This run uses the ASAP7 PDK with modified .lib files. The gates' delay, capacitance and power values were changed, so the results differ from those of the original ASAP7. The other PDK files (.lef, .gds, wire RC) are unchanged.

==> config.mk <==
export PLATFORM = asap7
export DESIGN_NAME = sync_fifo_fwft
export DESIGN_NICKNAME = d
export VERILOG_FILES = /design/src/rtl/sync_fifo_fwft.sv
export SDC_FILE = /design/constraint.sdc
export NUM_CORES = 1
export LEC_CHECK = 0
export ABC_AREA = 0
export BUFFER_PORTS_ARGS = -buffer_cell BUFx2_ASAP7_75t_R
export CORE_MARGIN = 1
export CORE_UTILIZATION = 60
export CORNER = TC
export CTS_CLUSTER_DIAMETER = 10
export DETAILED_ROUTE_END_ITERATION = 16
export PLACE_DENSITY = 0.81
export SYNTH_ARGS = -nofsm -noshare
export SYNTH_HDL_FRONTEND = slang
export SYNTH_SLANG_ARGS = --single-unit
export TC_NLDM_LIB_FILES = /design/modified/asap7sc7p5t_AO_RVT_TT_nldm_211120.lib /design/modified/asap7sc7p5t_INVBUF_RVT_TT_nldm_220122.lib /design/modified/asap7sc7p5t_OA_RVT_TT_nldm_211120.lib /design/modified/asap7sc7p5t_SIMPLE_RVT_TT_nldm_211120.lib /design/modified/asap7sc7p5t_SEQ_RVT_TT_nldm_220123.lib
==> constraint.sdc <==
# times in ps, capacitances in fF
create_clock -name i_clk -period 668 [get_ports i_clk]
set_input_delay 66.8 -clock i_clk [delete_from_list [all_inputs] [get_ports i_clk]]
set_output_delay 66.8 -clock i_clk [all_outputs]
set_load 1 [all_outputs]
==> src/rtl/sync_fifo_fwft.sv <==
// Single-clock FIFO with selectable first-word-fall-through or registered read.
// All status flags are registered and derived from the same next-state values.
module sync_fifo_fwft #(
    parameter int FIFO_DEPTH = 16,
    parameter int DATA_WIDTH = 8,
    parameter int ADDR_WIDTH = $clog2(FIFO_DEPTH),
    parameter int FWFT       = 1
) (
    input  logic                  i_clk,
    input  logic                  i_rst,
    input  logic                  i_flush,
    input  logic                  i_clr_err,
    input  logic                  i_valid_s,
    input  logic [DATA_WIDTH-1:0] i_datain,
    output logic                  o_ready_s,
    input  logic                  i_ready_m,
    output logic                  o_valid_m,
    output logic [DATA_WIDTH-1:0] o_dataout,
    input  logic [ADDR_WIDTH:0]   i_almostfull_lvl,
    input  logic [ADDR_WIDTH:0]   i_almostempty_lvl,
    output logic                  o_full,
    output logic                  o_almostfull,
    output logic                  o_empty,
    output logic                  o_almostempty,
    output logic [ADDR_WIDTH:0]   o_count,
    output logic                  o_overflow,
    output logic                  o_underflow
);

    localparam logic [ADDR_WIDTH:0] LP_DEPTH = (ADDR_WIDTH+1)'(FIFO_DEPTH);
    localparam logic [ADDR_WIDTH:0] LP_ONE   = (ADDR_WIDTH+1)'(1);

    logic [DATA_WIDTH-1:0] r_mem [FIFO_DEPTH];
    logic [ADDR_WIDTH:0]   r_wr_ptr;
    logic [ADDR_WIDTH:0]   r_rd_ptr;
    logic [ADDR_WIDTH:0]   r_count;
    logic                  r_full;
    logic                  r_empty;
    logic                  r_almostfull;
    logic                  r_almostempty;
    logic                  r_overflow;
    logic                  r_underflow;

    logic                  w_wr_en;
    logic                  w_rd_en;
    logic [ADDR_WIDTH-1:0] w_wr_idx;
    logic [ADDR_WIDTH-1:0] w_rd_idx;
    logic [ADDR_WIDTH:0]   w_wr_ptr_nxt;
    logic [ADDR_WIDTH:0]   w_rd_ptr_nxt;
    logic [ADDR_WIDTH:0]   w_count_nxt;
    logic                  w_full_nxt;
    logic                  w_empty_nxt;
    logic                  w_almostfull_nxt;
    logic                  w_almostempty_nxt;
    logic                  w_underflow_set;

    // A full FIFO never accepts, even if a pop happens in the same cycle.
    assign w_wr_en  = i_valid_s && !r_full;
    assign w_rd_en  = i_ready_m && !r_empty;
    assign w_wr_idx = r_wr_ptr[ADDR_WIDTH-1:0];
    assign w_rd_idx = r_rd_ptr[ADDR_WIDTH-1:0];

    assign w_underflow_set = (FWFT == 0) && i_ready_m && r_empty;

    always_comb begin
        w_wr_ptr_nxt = r_wr_ptr;
        w_rd_ptr_nxt = r_rd_ptr;
        w_count_nxt  = r_count;
        if (i_rst || i_flush) begin
            w_wr_ptr_nxt = '0;
            w_rd_ptr_nxt = '0;
            w_count_nxt  = '0;
        end else begin
            if (w_wr_en) begin
                w_wr_ptr_nxt = r_wr_ptr + LP_ONE;
            end
            if (w_rd_en) begin
                w_rd_ptr_nxt = r_rd_ptr + LP_ONE;
            end
            case ({w_wr_en, w_rd_en})
                2'b10:   w_count_nxt = r_count + LP_ONE;
                2'b01:   w_count_nxt = r_count - LP_ONE;
                default: w_count_nxt = r_count;
            endcase
        end
    end

    assign w_full_nxt  = (w_wr_ptr_nxt[ADDR_WIDTH] != w_rd_ptr_nxt[ADDR_WIDTH]) &&
                         (w_wr_ptr_nxt[ADDR_WIDTH-1:0] == w_rd_ptr_nxt[ADDR_WIDTH-1:0]);
    assign w_empty_nxt = (w_wr_ptr_nxt == w_rd_ptr_nxt);

    assign w_almostfull_nxt  = (LP_DEPTH - w_count_nxt) <= i_almostfull_lvl;
    assign w_almostempty_nxt = w_count_nxt <= i_almostempty_lvl;

    always_ff @(posedge i_clk) begin
        r_wr_ptr      <= w_wr_ptr_nxt;
        r_rd_ptr      <= w_rd_ptr_nxt;
        r_count       <= w_count_nxt;
        r_full        <= w_full_nxt;
        r_empty       <= w_empty_nxt;
        r_almostfull  <= w_almostfull_nxt;
        r_almostempty <= w_almostempty_nxt;
    end

    // Sticky errors: a new event in the same cycle wins over a clear.
    always_ff @(posedge i_clk) begin
        if (i_rst) begin
            r_overflow  <= 1'b0;
            r_underflow <= 1'b0;
        end else begin
            if (i_valid_s && r_full) begin
                r_overflow <= 1'b1;
            end else if (i_clr_err) begin
                r_overflow <= 1'b0;
            end
            if (w_underflow_set) begin
                r_underflow <= 1'b1;
            end else if (i_clr_err) begin
                r_underflow <= 1'b0;
            end
        end
    end

    always_ff @(posedge i_clk) begin
        if (w_wr_en && !i_rst && !i_flush) begin
            r_mem[w_wr_idx] <= i_datain;
        end
    end

    generate
        if (FWFT != 0) begin : g_fwft
            assign o_dataout = r_mem[w_rd_idx];
            assign o_valid_m = !r_empty;
        end else begin : g_reg_read
            logic [DATA_WIDTH-1:0] r_dataout;
            logic                  r_valid_m;

            always_ff @(posedge i_clk) begin
                if (i_rst) begin
                    r_dataout <= '0;
                    r_valid_m <= 1'b0;
                end else if (i_flush) begin
                    r_valid_m <= 1'b0;
                end else begin
                    r_valid_m <= w_rd_en;
                    if (w_rd_en) begin
                        r_dataout <= r_mem[w_rd_idx];
                    end
                end
            end

            assign o_dataout = r_dataout;
            assign o_valid_m = r_valid_m;
        end
    endgenerate

    assign o_ready_s     = !r_full;
    assign o_full        = r_full;
    assign o_empty       = r_empty;
    assign o_almostfull  = r_almostfull;
    assign o_almostempty = r_almostempty;
    assign o_count       = r_count;
    assign o_overflow    = r_overflow;
    assign o_underflow   = r_underflow;

endmodule
==> asap7_excerpts/config.mk <==
# From asap7/config.mk (excerpt)
# A value set with ?= is a default, which the design's own settings replace.
export DONT_USE_CELLS          = *x1p*_ASAP7* *xp*_ASAP7*
export DONT_USE_CELLS          += SDF* ICG*
export PLACE_DENSITY ?= 0.60
export MIN_ROUTING_LAYER       ?= M2
export MIN_CLK_ROUTING_LAYER   ?= M4
export MAX_ROUTING_LAYER       ?= M7
==> asap7_excerpts/tech.lef <==
# From asap7/lef/asap7_tech_1x_201209.lef (excerpt)
LAYER M2
  TYPE ROUTING ;
  DIRECTION HORIZONTAL ;
  WIDTH 0.018 ;
  PITCH 0.045 0.036 ;
END M2
LAYER M3
  TYPE ROUTING ;
  DIRECTION VERTICAL ;
  PITCH 0.036 ;
  WIDTH 0.018 ;
END M3
LAYER M4
  TYPE ROUTING ;
  DIRECTION HORIZONTAL ;
  PITCH 0.048 ;
  WIDTH 0.024 ;
END M4
LAYER M5
  TYPE ROUTING ;
  DIRECTION VERTICAL ;
  PITCH 0.048 ;
  WIDTH 0.024 ;
END M5
LAYER M6
  TYPE ROUTING ;
  DIRECTION HORIZONTAL ;
  PITCH 0.064 ;
  WIDTH 0.032 ;
END M6
LAYER M7
  TYPE ROUTING ;
  DIRECTION VERTICAL ;
  PITCH 0.064 ;
  WIDTH 0.032 ;
  TYPE ROUTING ;
  DIRECTION VERTICAL ;
END M7
# From asap7/lef/asap7sc7p5t_28_R_1x_220121a.lef (excerpt)
SITE asap7sc7p5t
  CLASS CORE ;
  SIZE 0.054 BY 0.270 ;
END asap7sc7p5t
==> asap7_excerpts/setRC.tcl <==
# From asap7/setRC.tcl (excerpt)
# Resistance in kohm and capacitance in fF, per um of wire. Final timing uses extracted values instead.
set_layer_rc -layer M2 -resistance 4.62311E-02 -capacitance 1.84542E-01
set_layer_rc -layer M3 -resistance 3.63251E-02 -capacitance 1.53955E-01
set_layer_rc -layer M4 -resistance 2.03083E-02 -capacitance 1.89434E-01
set_layer_rc -layer M5 -resistance 1.93005E-02 -capacitance 1.71593E-01
set_layer_rc -layer M6 -resistance 1.18619E-02 -capacitance 1.76146E-01
set_layer_rc -layer M7 -resistance 1.25311E-02 -capacitance 1.47030E-01
set_wire_rc -signal -resistance 3.23151E-02 -capacitance 1.73323E-01
set_wire_rc -clock -resistance 5.13971E-02 -capacitance 1.44549E-01
==> asap7_excerpts/modified/cells.lib <==
/* modified .lib (not the original values) */
/* An excerpt, not the whole library; the values are the modified ones that the flow read. Cells:
   for some kinds of gate, the type with the most instances after synthesis. Some cells of the worst
   setup path after layout are included. Some of that path's arcs have their delay table, with only
   the index points near the path's slews and loads. Of an arc's conditions, only those that set its
   delay on the path are kept. Further tables are examples, with their first few index points only.
   Units and nominal conditions, the same in each file, are given once. Everything else is left out.
   */
/* /design/modified/asap7sc7p5t_AO_RVT_TT_nldm_211120.lib (modified) */
library (asap7sc7p5t_AO_RVT_TT_nldm_211120) {
  delay_model : table_lookup;
  capacitive_load_unit (1,ff);
  leakage_power_unit : "1pW";
  time_unit : "1ps";
  voltage_unit : "1V";
  nom_voltage : 0.7;
  lu_table_template (delay_template_7x7_x1) {
    variable_1 : input_net_transition;
    variable_2 : total_output_net_capacitance;
  }
  cell (AO21x1_ASAP7_75t_R) {
    area : 0.08748;
    leakage_power () {
      value : 94.6397;
    }
    pin (Y) {
      direction : output;
      function : "(A1 * A2) + (B)";
      timing () {
        related_pin : "B";
        timing_sense : positive_unate;
        timing_type : combinational;
        when : "(!A1 * A2)";
        cell_fall (delay_template_7x7_x1) {
          index_1 ("10, 20, 40");
          index_2 ("0.72, 1.44, 2.88");
          values ( \
            "24.7054, 28.1231, 34.0182", \
            "27.5715, 30.9664, 36.8713", \
            "32.4147, 35.9241, 41.925" \
          );
        }
      }
    }
    pin (A1) {
      direction : input;
      capacitance : 0.467061;
    }
    pin (A2) {
      direction : input;
      capacitance : 0.478817;
    }
    pin (B) {
      direction : input;
      capacitance : 0.479419;
    }
  }
}
/* /design/modified/asap7sc7p5t_INVBUF_RVT_TT_nldm_220122.lib (modified) */
library (asap7sc7p5t_INVBUF_RVT_TT_nldm_211120) {
  lu_table_template (delay_template_7x7_x1) {
    variable_1 : input_net_transition;
    variable_2 : total_output_net_capacitance;
  }
  cell (BUFx2_ASAP7_75t_R) {
    area : 0.0729;
    leakage_power () {
      value : 107.777;
    }
    pin (Y) {
      direction : output;
      function : "A";
    }
    pin (A) {
      direction : input;
      capacitance : 0.512908;
    }
  }
  cell (BUFx6f_ASAP7_75t_R) {
    area : 0.1458;
    pin (Y) {
      direction : output;
      function : "A";
      timing () {
        related_pin : "A";
        timing_sense : positive_unate;
        timing_type : combinational;
        cell_fall (delay_template_7x7_x1) {
          index_1 ("20, 40, 80");
          index_2 ("46.08, 92.16, 184.32");
          values ( \
            "71.0719, 109.483, 186.265", \
            "80.6363, 119.24, 196.036", \
            "94.2155, 132.679, 209.377" \
          );
        }
      }
    }
    pin (A) {
      direction : input;
      capacitance : 1.15476;
    }
  }
  cell (INVx1_ASAP7_75t_R) {
    area : 0.04374;
    leakage_power () {
      value : 54.7399;
    }
    pin (Y) {
      direction : output;
      function : "!A";
      timing () {
        related_pin : "A";
        timing_sense : negative_unate;
        timing_type : combinational;
        cell_rise (delay_template_7x7_x1) {
          index_1 ("5, 10");
          index_2 ("0.72, 1.44, 2.88");
          values ( \
            "6.49272, 9.25077, 14.641", \
            "8.1774, 10.9189, 16.2741" \
          );
        }
      }
    }
    pin (A) {
      direction : input;
      capacitance : 0.489743;
    }
  }
}
/* /design/modified/asap7sc7p5t_OA_RVT_TT_nldm_211120.lib (modified) */
library (asap7sc7p5t_OA_RVT_TT_nldm_211120) {
  lu_table_template (delay_template_7x7_x1) {
    variable_1 : input_net_transition;
    variable_2 : total_output_net_capacitance;
  }
  power_lut_template (power_template_7x7_x1) {
    variable_1 : input_transition_time;
    variable_2 : total_output_net_capacitance;
  }
  cell (OA211x2_ASAP7_75t_R) {
    area : 0.11664;
    pin (Y) {
      direction : output;
      function : "(A1 * B * C) + (A2 * B * C)";
      timing () {
        related_pin : "C";
        timing_sense : positive_unate;
        timing_type : combinational;
        when : "(A1 * A2 * B)";
        cell_fall (delay_template_7x7_x1) {
          index_1 ("80, 160");
          index_2 ("1.44, 2.88");
          values ( \
            "69.8595, 74.3659", \
            "94.2839, 99.2939" \
          );
        }
      }
    }
    pin (A1) {
      direction : input;
      capacitance : 0.473449;
    }
    pin (A2) {
      direction : input;
      capacitance : 0.501401;
    }
    pin (B) {
      direction : input;
      capacitance : 0.381998;
    }
    pin (C) {
      direction : input;
      capacitance : 0.39232;
    }
  }
  cell (OA21x2_ASAP7_75t_R) {
    area : 0.10206;
    leakage_power () {
      value : 172.487;
    }
    pin (Y) {
      direction : output;
      function : "(A1 * B) + (A2 * B)";
      internal_power () {
        related_pin : "B";
        when : "(!A1 * A2)";
        rise_power (power_template_7x7_x1) {
          index_1 ("5, 10");
          index_2 ("1.44, 2.88");
          values ( \
            "0.173348, 0.181725", \
            "0.169653, 0.177777" \
          );
        }
      }
    }
    pin (A1) {
      direction : input;
      capacitance : 0.538043;
    }
    pin (A2) {
      direction : input;
      capacitance : 0.567344;
    }
    pin (B) {
      direction : input;
      capacitance : 0.555474;
    }
  }
}
/* /design/modified/asap7sc7p5t_SIMPLE_RVT_TT_nldm_211120.lib (modified) */
library (asap7sc7p5t_SIMPLE_RVT_TT_nldm_211120) {
  lu_table_template (delay_template_7x7_x1) {
    variable_1 : input_net_transition;
    variable_2 : total_output_net_capacitance;
  }
  power_lut_template (power_template_7x7_x1) {
    variable_1 : input_transition_time;
    variable_2 : total_output_net_capacitance;
  }
  cell (AND2x2_ASAP7_75t_R) {
    area : 0.08748;
    leakage_power () {
      value : 194.722;
    }
    pin (Y) {
      direction : output;
      function : "(A * B)";
      timing () {
        related_pin : "A";
        timing_sense : positive_unate;
        timing_type : combinational;
        cell_rise (delay_template_7x7_x1) {
          index_1 ("5, 10");
          index_2 ("1.44, 2.88, 5.76");
          values ( \
            "20.2102, 23.937, 30.4119", \
            "21.47, 25.1856, 31.6854" \
          );
        }
      }
    }
    pin (A) {
      direction : input;
      capacitance : 0.434993;
    }
    pin (B) {
      direction : input;
      capacitance : 0.47369;
    }
  }
  cell (MAJx2_ASAP7_75t_R) {
    area : 0.13122;
    leakage_power () {
      value : 171.078;
    }
    pin (Y) {
      direction : output;
      function : "(A * B) + (A * C) + (B * C)";
      timing () {
        related_pin : "A";
        timing_sense : positive_unate;
        timing_type : combinational;
        cell_rise (delay_template_7x7_x1) {
          index_1 ("5, 10, 20");
          index_2 ("1.44, 2.88, 5.76");
          values ( \
            "23.7691, 27.9868, 35.1482", \
            "25.3871, 29.5964, 36.7575", \
            "28.935, 33.1279, 40.2881" \
          );
        }
      }
    }
    pin (A) {
      direction : input;
      capacitance : 0.621523;
    }
    pin (B) {
      direction : input;
      capacitance : 1.17282;
    }
    pin (C) {
      direction : input;
      capacitance : 0.99737;
    }
  }
  cell (NAND2x1_ASAP7_75t_R) {
    area : 0.08748;
    leakage_power () {
      value : 129.554;
    }
    pin (Y) {
      direction : output;
      function : "(!A) + (!B)";
      timing () {
        related_pin : "A";
        timing_sense : negative_unate;
        timing_type : combinational;
        cell_rise (delay_template_7x7_x1) {
          index_1 ("5, 10, 20");
          index_2 ("0.72, 1.44, 2.88");
          values ( \
            "12.9714, 16.6766, 23.9035", \
            "15.1156, 18.9425, 26.1453", \
            "19.6884, 23.4431, 30.7351" \
          );
        }
      }
      internal_power () {
        related_pin : "B";
        rise_power (power_template_7x7_x1) {
          index_1 ("5, 10");
          index_2 ("0.72, 1.44");
          values ( \
            "0.209407, 0.217737", \
            "0.201168, 0.207695" \
          );
        }
      }
    }
    pin (A) {
      direction : input;
      capacitance : 0.802048;
    }
    pin (B) {
      direction : input;
      capacitance : 0.802168;
    }
  }
  cell (NOR2x1_ASAP7_75t_R) {
    area : 0.08748;
    leakage_power () {
      value : 107.502;
    }
    pin (Y) {
      direction : output;
      function : "(!A * !B)";
      timing () {
        related_pin : "A";
        timing_sense : negative_unate;
        timing_type : combinational;
        cell_rise (delay_template_7x7_x1) {
          index_1 ("5, 10");
          index_2 ("0.72, 1.44");
          values ( \
            "9.78094, 12.7377", \
            "11.3655, 14.3456" \
          );
        }
      }
    }
    pin (A) {
      direction : input;
      capacitance : 0.961306;
    }
    pin (B) {
      direction : input;
      capacitance : 0.976493;
    }
  }
  cell (OR3x1_ASAP7_75t_R) {
    area : 0.08748;
    leakage_power () {
      value : 116.568;
    }
    pin (Y) {
      direction : output;
      function : "(A) + (B) + (C)";
      timing () {
        related_pin : "C";
        timing_sense : positive_unate;
        timing_type : combinational;
        cell_fall (delay_template_7x7_x1) {
          index_1 ("10, 20");
          index_2 ("0.72, 1.44");
          values ( \
            "41.5758, 46.7192", \
            "44.5624, 49.6986" \
          );
        }
      }
    }
    pin (A) {
      direction : input;
      capacitance : 0.65066;
    }
    pin (B) {
      direction : input;
      capacitance : 0.608368;
    }
    pin (C) {
      direction : input;
      capacitance : 0.608683;
    }
  }
  cell (TIELOx1_ASAP7_75t_R) {
    area : 0.04374;
    leakage_power () {
      value : 2.5165;
    }
    pin (L) {
      direction : output;
      function : "0";
    }
  }
  cell (XNOR2x2_ASAP7_75t_R) {
    area : 0.16038;
    leakage_power () {
      value : 314.594;
    }
    pin (Y) {
      direction : output;
      function : "(A * B) + (!A * !B)";
      timing () {
        related_pin : "A";
        timing_sense : positive_unate;
        timing_type : combinational;
        when : "B";
        cell_rise (delay_template_7x7_x1) {
          index_1 ("5, 10");
          index_2 ("1.44, 2.88, 5.76");
          values ( \
            "29.7177, 34.733, 43.3458", \
            "31.2845, 36.2992, 44.9137" \
          );
        }
      }
    }
    pin (A) {
      direction : input;
      capacitance : 0.855936;
    }
    pin (B) {
      direction : input;
      capacitance : 0.827506;
    }
  }
}
/* /design/modified/asap7sc7p5t_SEQ_RVT_TT_nldm_220123.lib (modified) */
library (asap7sc7p5t_SEQ_RVT_TT_nldm_220123) {
  lu_table_template (delay_template_7x7) {
    variable_1 : input_net_transition;
    variable_2 : total_output_net_capacitance;
  }
  power_lut_template (passive_power_template_7x1) {
    variable_1 : input_transition_time;
  }
  cell (DFFHQNx1_ASAP7_75t_R) {
    area : 0.2916;
    leakage_power () {
      value : 321.632;
    }
    pin (QN) {
      direction : output;
      function : "IQN";
    }
    pin (CLK) {
      direction : input;
      capacitance : 0.365547;
      internal_power () {
        when : "(!D * !QN)";
        fall_power (passive_power_template_7x1) {
          index_1 ("5, 10, 20");
          values ( \
            "0.504977, 0.501956, 0.496765" \
          );
        }
      }
    }
    pin (D) {
      direction : input;
      capacitance : 0.430293;
    }
    ff (IQN,IQNN) {
      clocked_on : "CLK";
      next_state : "!D";
    }
  }
  cell (DFFHQNx2_ASAP7_75t_R) {
    area : 0.30618;
    pin (QN) {
      direction : output;
      function : "IQN";
      timing () {
        related_pin : "CLK";
        timing_sense : non_unate;
        timing_type : rising_edge;
        cell_fall (delay_template_7x7) {
          index_1 ("20, 40, 80");
          index_2 ("1.44, 2.88");
          values ( \
            "72.5636, 79.6206", \
            "79.1923, 86.2414", \
            "88.33, 95.3855" \
          );
        }
      }
    }
    pin (CLK) {
      direction : input;
      capacitance : 0.365641;
    }
    pin (D) {
      direction : input;
      capacitance : 0.430452;
    }
    ff (IQN,IQNN) {
      clocked_on : "CLK";
      next_state : "!D";
    }
  }
}
# results with the modified .lib
# The excerpt's cells in the synthesized netlist
[synth_cell_usage]
columns = ["lib_cell", "count", "area_um2"]
rows = [
  ["DFFHQNx1", 148, 43.157],
  ["NAND2x1", 119, 10.410],
  ["AO21x1", 102, 8.923],
  ["OA21x2", 93, 9.492],
  ["INVx1", 65, 2.843],
  ["BUFx2", 64, 4.666],
  ["NOR2x1", 62, 5.424],
  ["OA211x2", 44, 5.132],
  ["AND2x2", 39, 3.412],
  ["OR3x1", 27, 2.362],
  ["XNOR2x2", 8, 1.283],
  ["MAJx2", 4, 0.525],
  ["BUFx6f", 1, 0.146],
  ["TIELOx1", 1, 0.044],
  ["types not in the excerpt (20)", 90, 10.162],
  ["total", 867, 107.979],
]

# Worst setup path after layout, arc by arc
# With extracted wires. A load is pins plus wire; the timer also models wire resistance, so a delay can differ from the table's value at that load.
[layout_launch]
path_kind = "register to output"
launch_clock_arrival_ps = 134.0
[layout_path_arcs]
columns = ["lib_cell", "pins", "edge_in_out", "wire_delay_in_ps", "in_slew_ps", "fanout", "load_fF", "cell_delay_ps", "out_arrival_ps"]
rows = [
  ["DFFHQNx2", "CLK -> QN", "rise -> fall", 0.0, 22.2, 2, 1.82, 75.1, 209.1],
  ["BUFx6f", "A -> Y", "fall -> fall", 0.2, 29.5, 88, 67.07, 77.5, 286.8],
  ["OA211x2", "C -> Y", "fall -> fall", 22.6, 157.6, 1, 0.71, 91.0, 400.4],
  ["OR3x1", "C -> Y", "fall -> fall", 0.1, 19.2, 1, 0.63, 43.7, 444.1],
  ["OA211x2", "B -> Y", "fall -> fall", 0.1, 18.4, 1, 0.60, 40.6, 484.8],
  ["AO21x1", "B -> Y", "fall -> fall", 0.0, 15.5, 1, 1.36, 29.2, 514.0],
  ["BUFx2", "A -> Y", "fall -> fall", 0.2, 17.1, 1, 1.13, 33.6, 547.8],
]
[layout_capture]
arrival_ps = 547.9
t_required_ps = 601.2
setup_slack_ps = 53.3

# results with the modified .lib
==> metrics.txt <==
Post-synth ARST share=0%; most common cell after layout, fill and taps aside=DFFHQNx1_ASAP7_75t_R; clock sink count=approximately 150; TNS Setup=0 ps; Die X=15.4 um; remaining routing DRC violations=0; kind of critical path=reg -> out; detail-routed via count per cell=between 7 and 8; final critical-path share of the clock period=about 90%; hold path depth=2; ports placed on the boundary=between 40 and 50; wire length of the first global-routing pass=between 3 and 4 mm; number of distinct library cells after synthesis=34; Post-synth top flop=DFFHQNx1_ASAP7_75t_R; fraction of synthesized cell area taken by the top area cell type=between 30% and 40%; count of hold-fix buffers inserted at cts=12; Clock power frac=41.1%; detailed router's first-iteration violation count=about 130; Filler cells=about 890; final hold violation count=0; routed wire length=between 2 and 2.5 mm; part of the total power dissipated in sequential elements=between 40% and 50%; Area contributors post-synth=DFFHQNx1_ASAP7_75t_R, NAND2x1_ASAP7_75t_R, OA21x2_ASAP7_75t_R; antenna cell count=0; Overflow after GRT=0; Die Y-Extent=about 15 um; critical path endpoint category=output port; dpl hpwl=between 1 and 1.5 mm; part of the total power dissipated in combinational logic=roughly an eighth; maximum root-to-sink buffer count=2; delay of the slowest cell on the worst path=roughly 91 ps; max_slew headroom=29.5%; post-cts repair resize count=0; htree depth=4; end of the worst register-to-register path=o_almostfull; 1st-pass router iterations=4; CTS tree=done; netlist area before placement=~110 um2; switching share of total power=between 20 and 25%; worst-skew pair later-pin latency=136 ps; startpoint types=flop; net switching power=around 0.00012 W; weighted congestion reported at the end of routability-driven placement=0.573; Reg2Reg Launch Point=o_full; leading area contributor after synthesis=DFFHQNx1_ASAP7_75t_R; average cell area after synthesis=between 0.1 and 0.15 um2; peak supply drop=1680 uV; fraction of final layout cells with drive strength greater than 1=34.0%; Seq/Total Area, Yosys=between 30 and 40%; hold wc startpoint=i_datain[7]; leading cell types in the layout, fill and taps excluded=DFFHQNx1_ASAP7_75t_R, NAND2x1_ASAP7_75t_R, AO21x1_ASAP7_75t_R; data required time at the worst endpoint=between 600 and 700 ps; slowest stage cell, crit path=OA211x2_ASAP7_75t_R; clock buffer count from CTS=17; average wire per standard cell=between 2 and 2.5 um; Worst Clk Skew=~11 ps; area occupied by multi-input gates=56.8 um2; nets@finish=between 900 and 1k; leakage power=135 nW; class of the tightest hold or removal check=in -> reg; Most common cell on crit path=OA211x2_ASAP7_75t_R; worst slack on hold paths=3.45 ps; effective utilization at floorplan=between 60% and 70%; Finish-stage setup viols=0; Core Footprint=approximately 180 um2; Cell Chain, Critical Path=BUFx6f > OA211x2 > OR3x1 > OA211x2 > AO21x1 > BUFx2; reg-to-reg slack, setup=between 100 and 150 ps; number of setup buffers added after CTS=0; number of synthesis warnings=1; RSZ-0062 raised after global routing=false; length in cells of the worst reg-to-reg path=12; highest clock rate=~1600 MHz; largest net degree at the start of global routing=89; post-route minimum period=around 600 ps; power density relative to cell area=~4500 nW/um2; outcome=finished clean; Max-cap violations=0; biggest fanout along the worst timing path=slightly below 90; total count of max-transition violations in the final report=0; destination of the worst hold path=r_mem[2][7]; via count of the first global-routing pass=between 6k and 7k; Via Count=approximately 7.5k; Routed Antenna Nets=0; CP arrival=548 ps; row count=49; clock transition at the registers of the reported paths=between 20 and 25 ps; net count after synthesis=a little under 900; synthesized instance count=approximately 870; internal portion of total power=0.000408 W; synthesis-to-layout area growth=7.33%; transition time at the pin with the least slew margin=approximately 230 ps; Synth Register Bits=roughly 150; die footprint=238 um2; overall fraction of global-route tracks in use=between 10% and 20%; clock root buffer=BUFx4_ASAP7_75t_R; number of buffers inserted by port buffering=43; FF/Latch Area=roughly 43 um2
[sequential cells by signal, summed over array words and instances, names as in the netlist]
| signal | cells |
|---|---|
| o_almostfull | 1 |
| r_wr_ptr | 5 |
| r_mem | 128 |
| o_overflow | 1 |
| o_full | 1 |
| o_almostempty | 1 |
| o_empty | 1 |
| o_count | 5 |
| r_rd_ptr | 5 |
[cells by family after synthesis]
group,after synthesis,synth area share [%]
AO/OA/AOI/OAI,264,24.8
other,1,0.0405
XOR/XNOR,16,2.42
flip-flops,148,40.0
adder cells (fa/ha/maj),5,0.675
AND/OR/NAND/NOR,298,24.7
buffers and inverters,135,7.40
[through the flow]
step                      std cells  setup WS (ps)  util, %  instance area [um2]  power [W]
after CTS                       990           61.1     65.6                  116   0.000525
after detailed placement        946            136     62.1                  110   0.000317
after global routing            993           37.0     65.7                  116   0.000538
after global placement          946            147     62.1                  110   0.000316
final                           993           53.3     65.7                  116   0.000524
after floorplan                 867            180        -                  108   0.000306
[metal layers]
metal / GRT usage (%) / wire (um) / vias to the layer above
M3: 21.1 / 1030 / 429
M7: 0 / 0 / -
M4: 3.15 / 225 / 50
M5: 1.98 / 30 / 0
M6: 0 / 0 / 0
M1: - / - / 2905
M2: 25.2 / 791 / 4153
[power by group through the flow]
stage,Sequential (W),Combinational [W],Clock [W]
3_5_place_dp,0.000256,0.0000609,0
6_report,0.000247,0.0000622,0.000215
2_1_floorplan,0.000255,0.0000510,0
3_3_place_gp,0.000256,0.0000602,0
5_1_grt,0.000247,0.0000650,0.000226
4_1_cts,0.000247,0.0000620,0.000216
[worst max path at each step]
stage	depth (start not counted)	slack [ps]	startpoint	end
CTS	6	61	r_rd_ptr[0]	o_dataout[5]
global route	6	37	r_rd_ptr[0]	o_dataout[5]
global placement	13	147	i_valid_s	o_almostfull
finish	6	53	r_rd_ptr[0]	o_dataout[5]
detailed placement	13	136	i_valid_s	o_almostfull
floorplan	12	180	o_full	o_almostfull
[cells in the mapped netlist, drive strengths merged (5+ instances only)]
master	n
DFFHQN	148
NAND2	120
AO21	103
OA21	93
INV	70
BUF	65
NOR2	62
OA211	44
AND2	41
OR3	27
AND3	23
OAI21	14
XNOR2	11
OR4	9
OR2	7
AOI21	6
AND5	5
XOR2	5
[worst max-delay path, delay by kind of cell, from the launching register on]
| kind | cells | cell delay (ps) |
|---|---|---|
| compound gates | 3 | 161 |
| buf+inv | 2 | 111 |
| flops | 1 | 75 |
| simple gates | 1 | 44 |
[cell type report]
type	count	share of cell area (%)
tie cells	1	0.0377
flip-flops and latches	148	37.3
multi-input cells	583	49.0
clock inverters	6	0.327
inverters	70	2.74
clock buffers	26	4.24
well taps	98	2.47
repair buffers	61	3.93
Power figures use the tool's default switching activity.
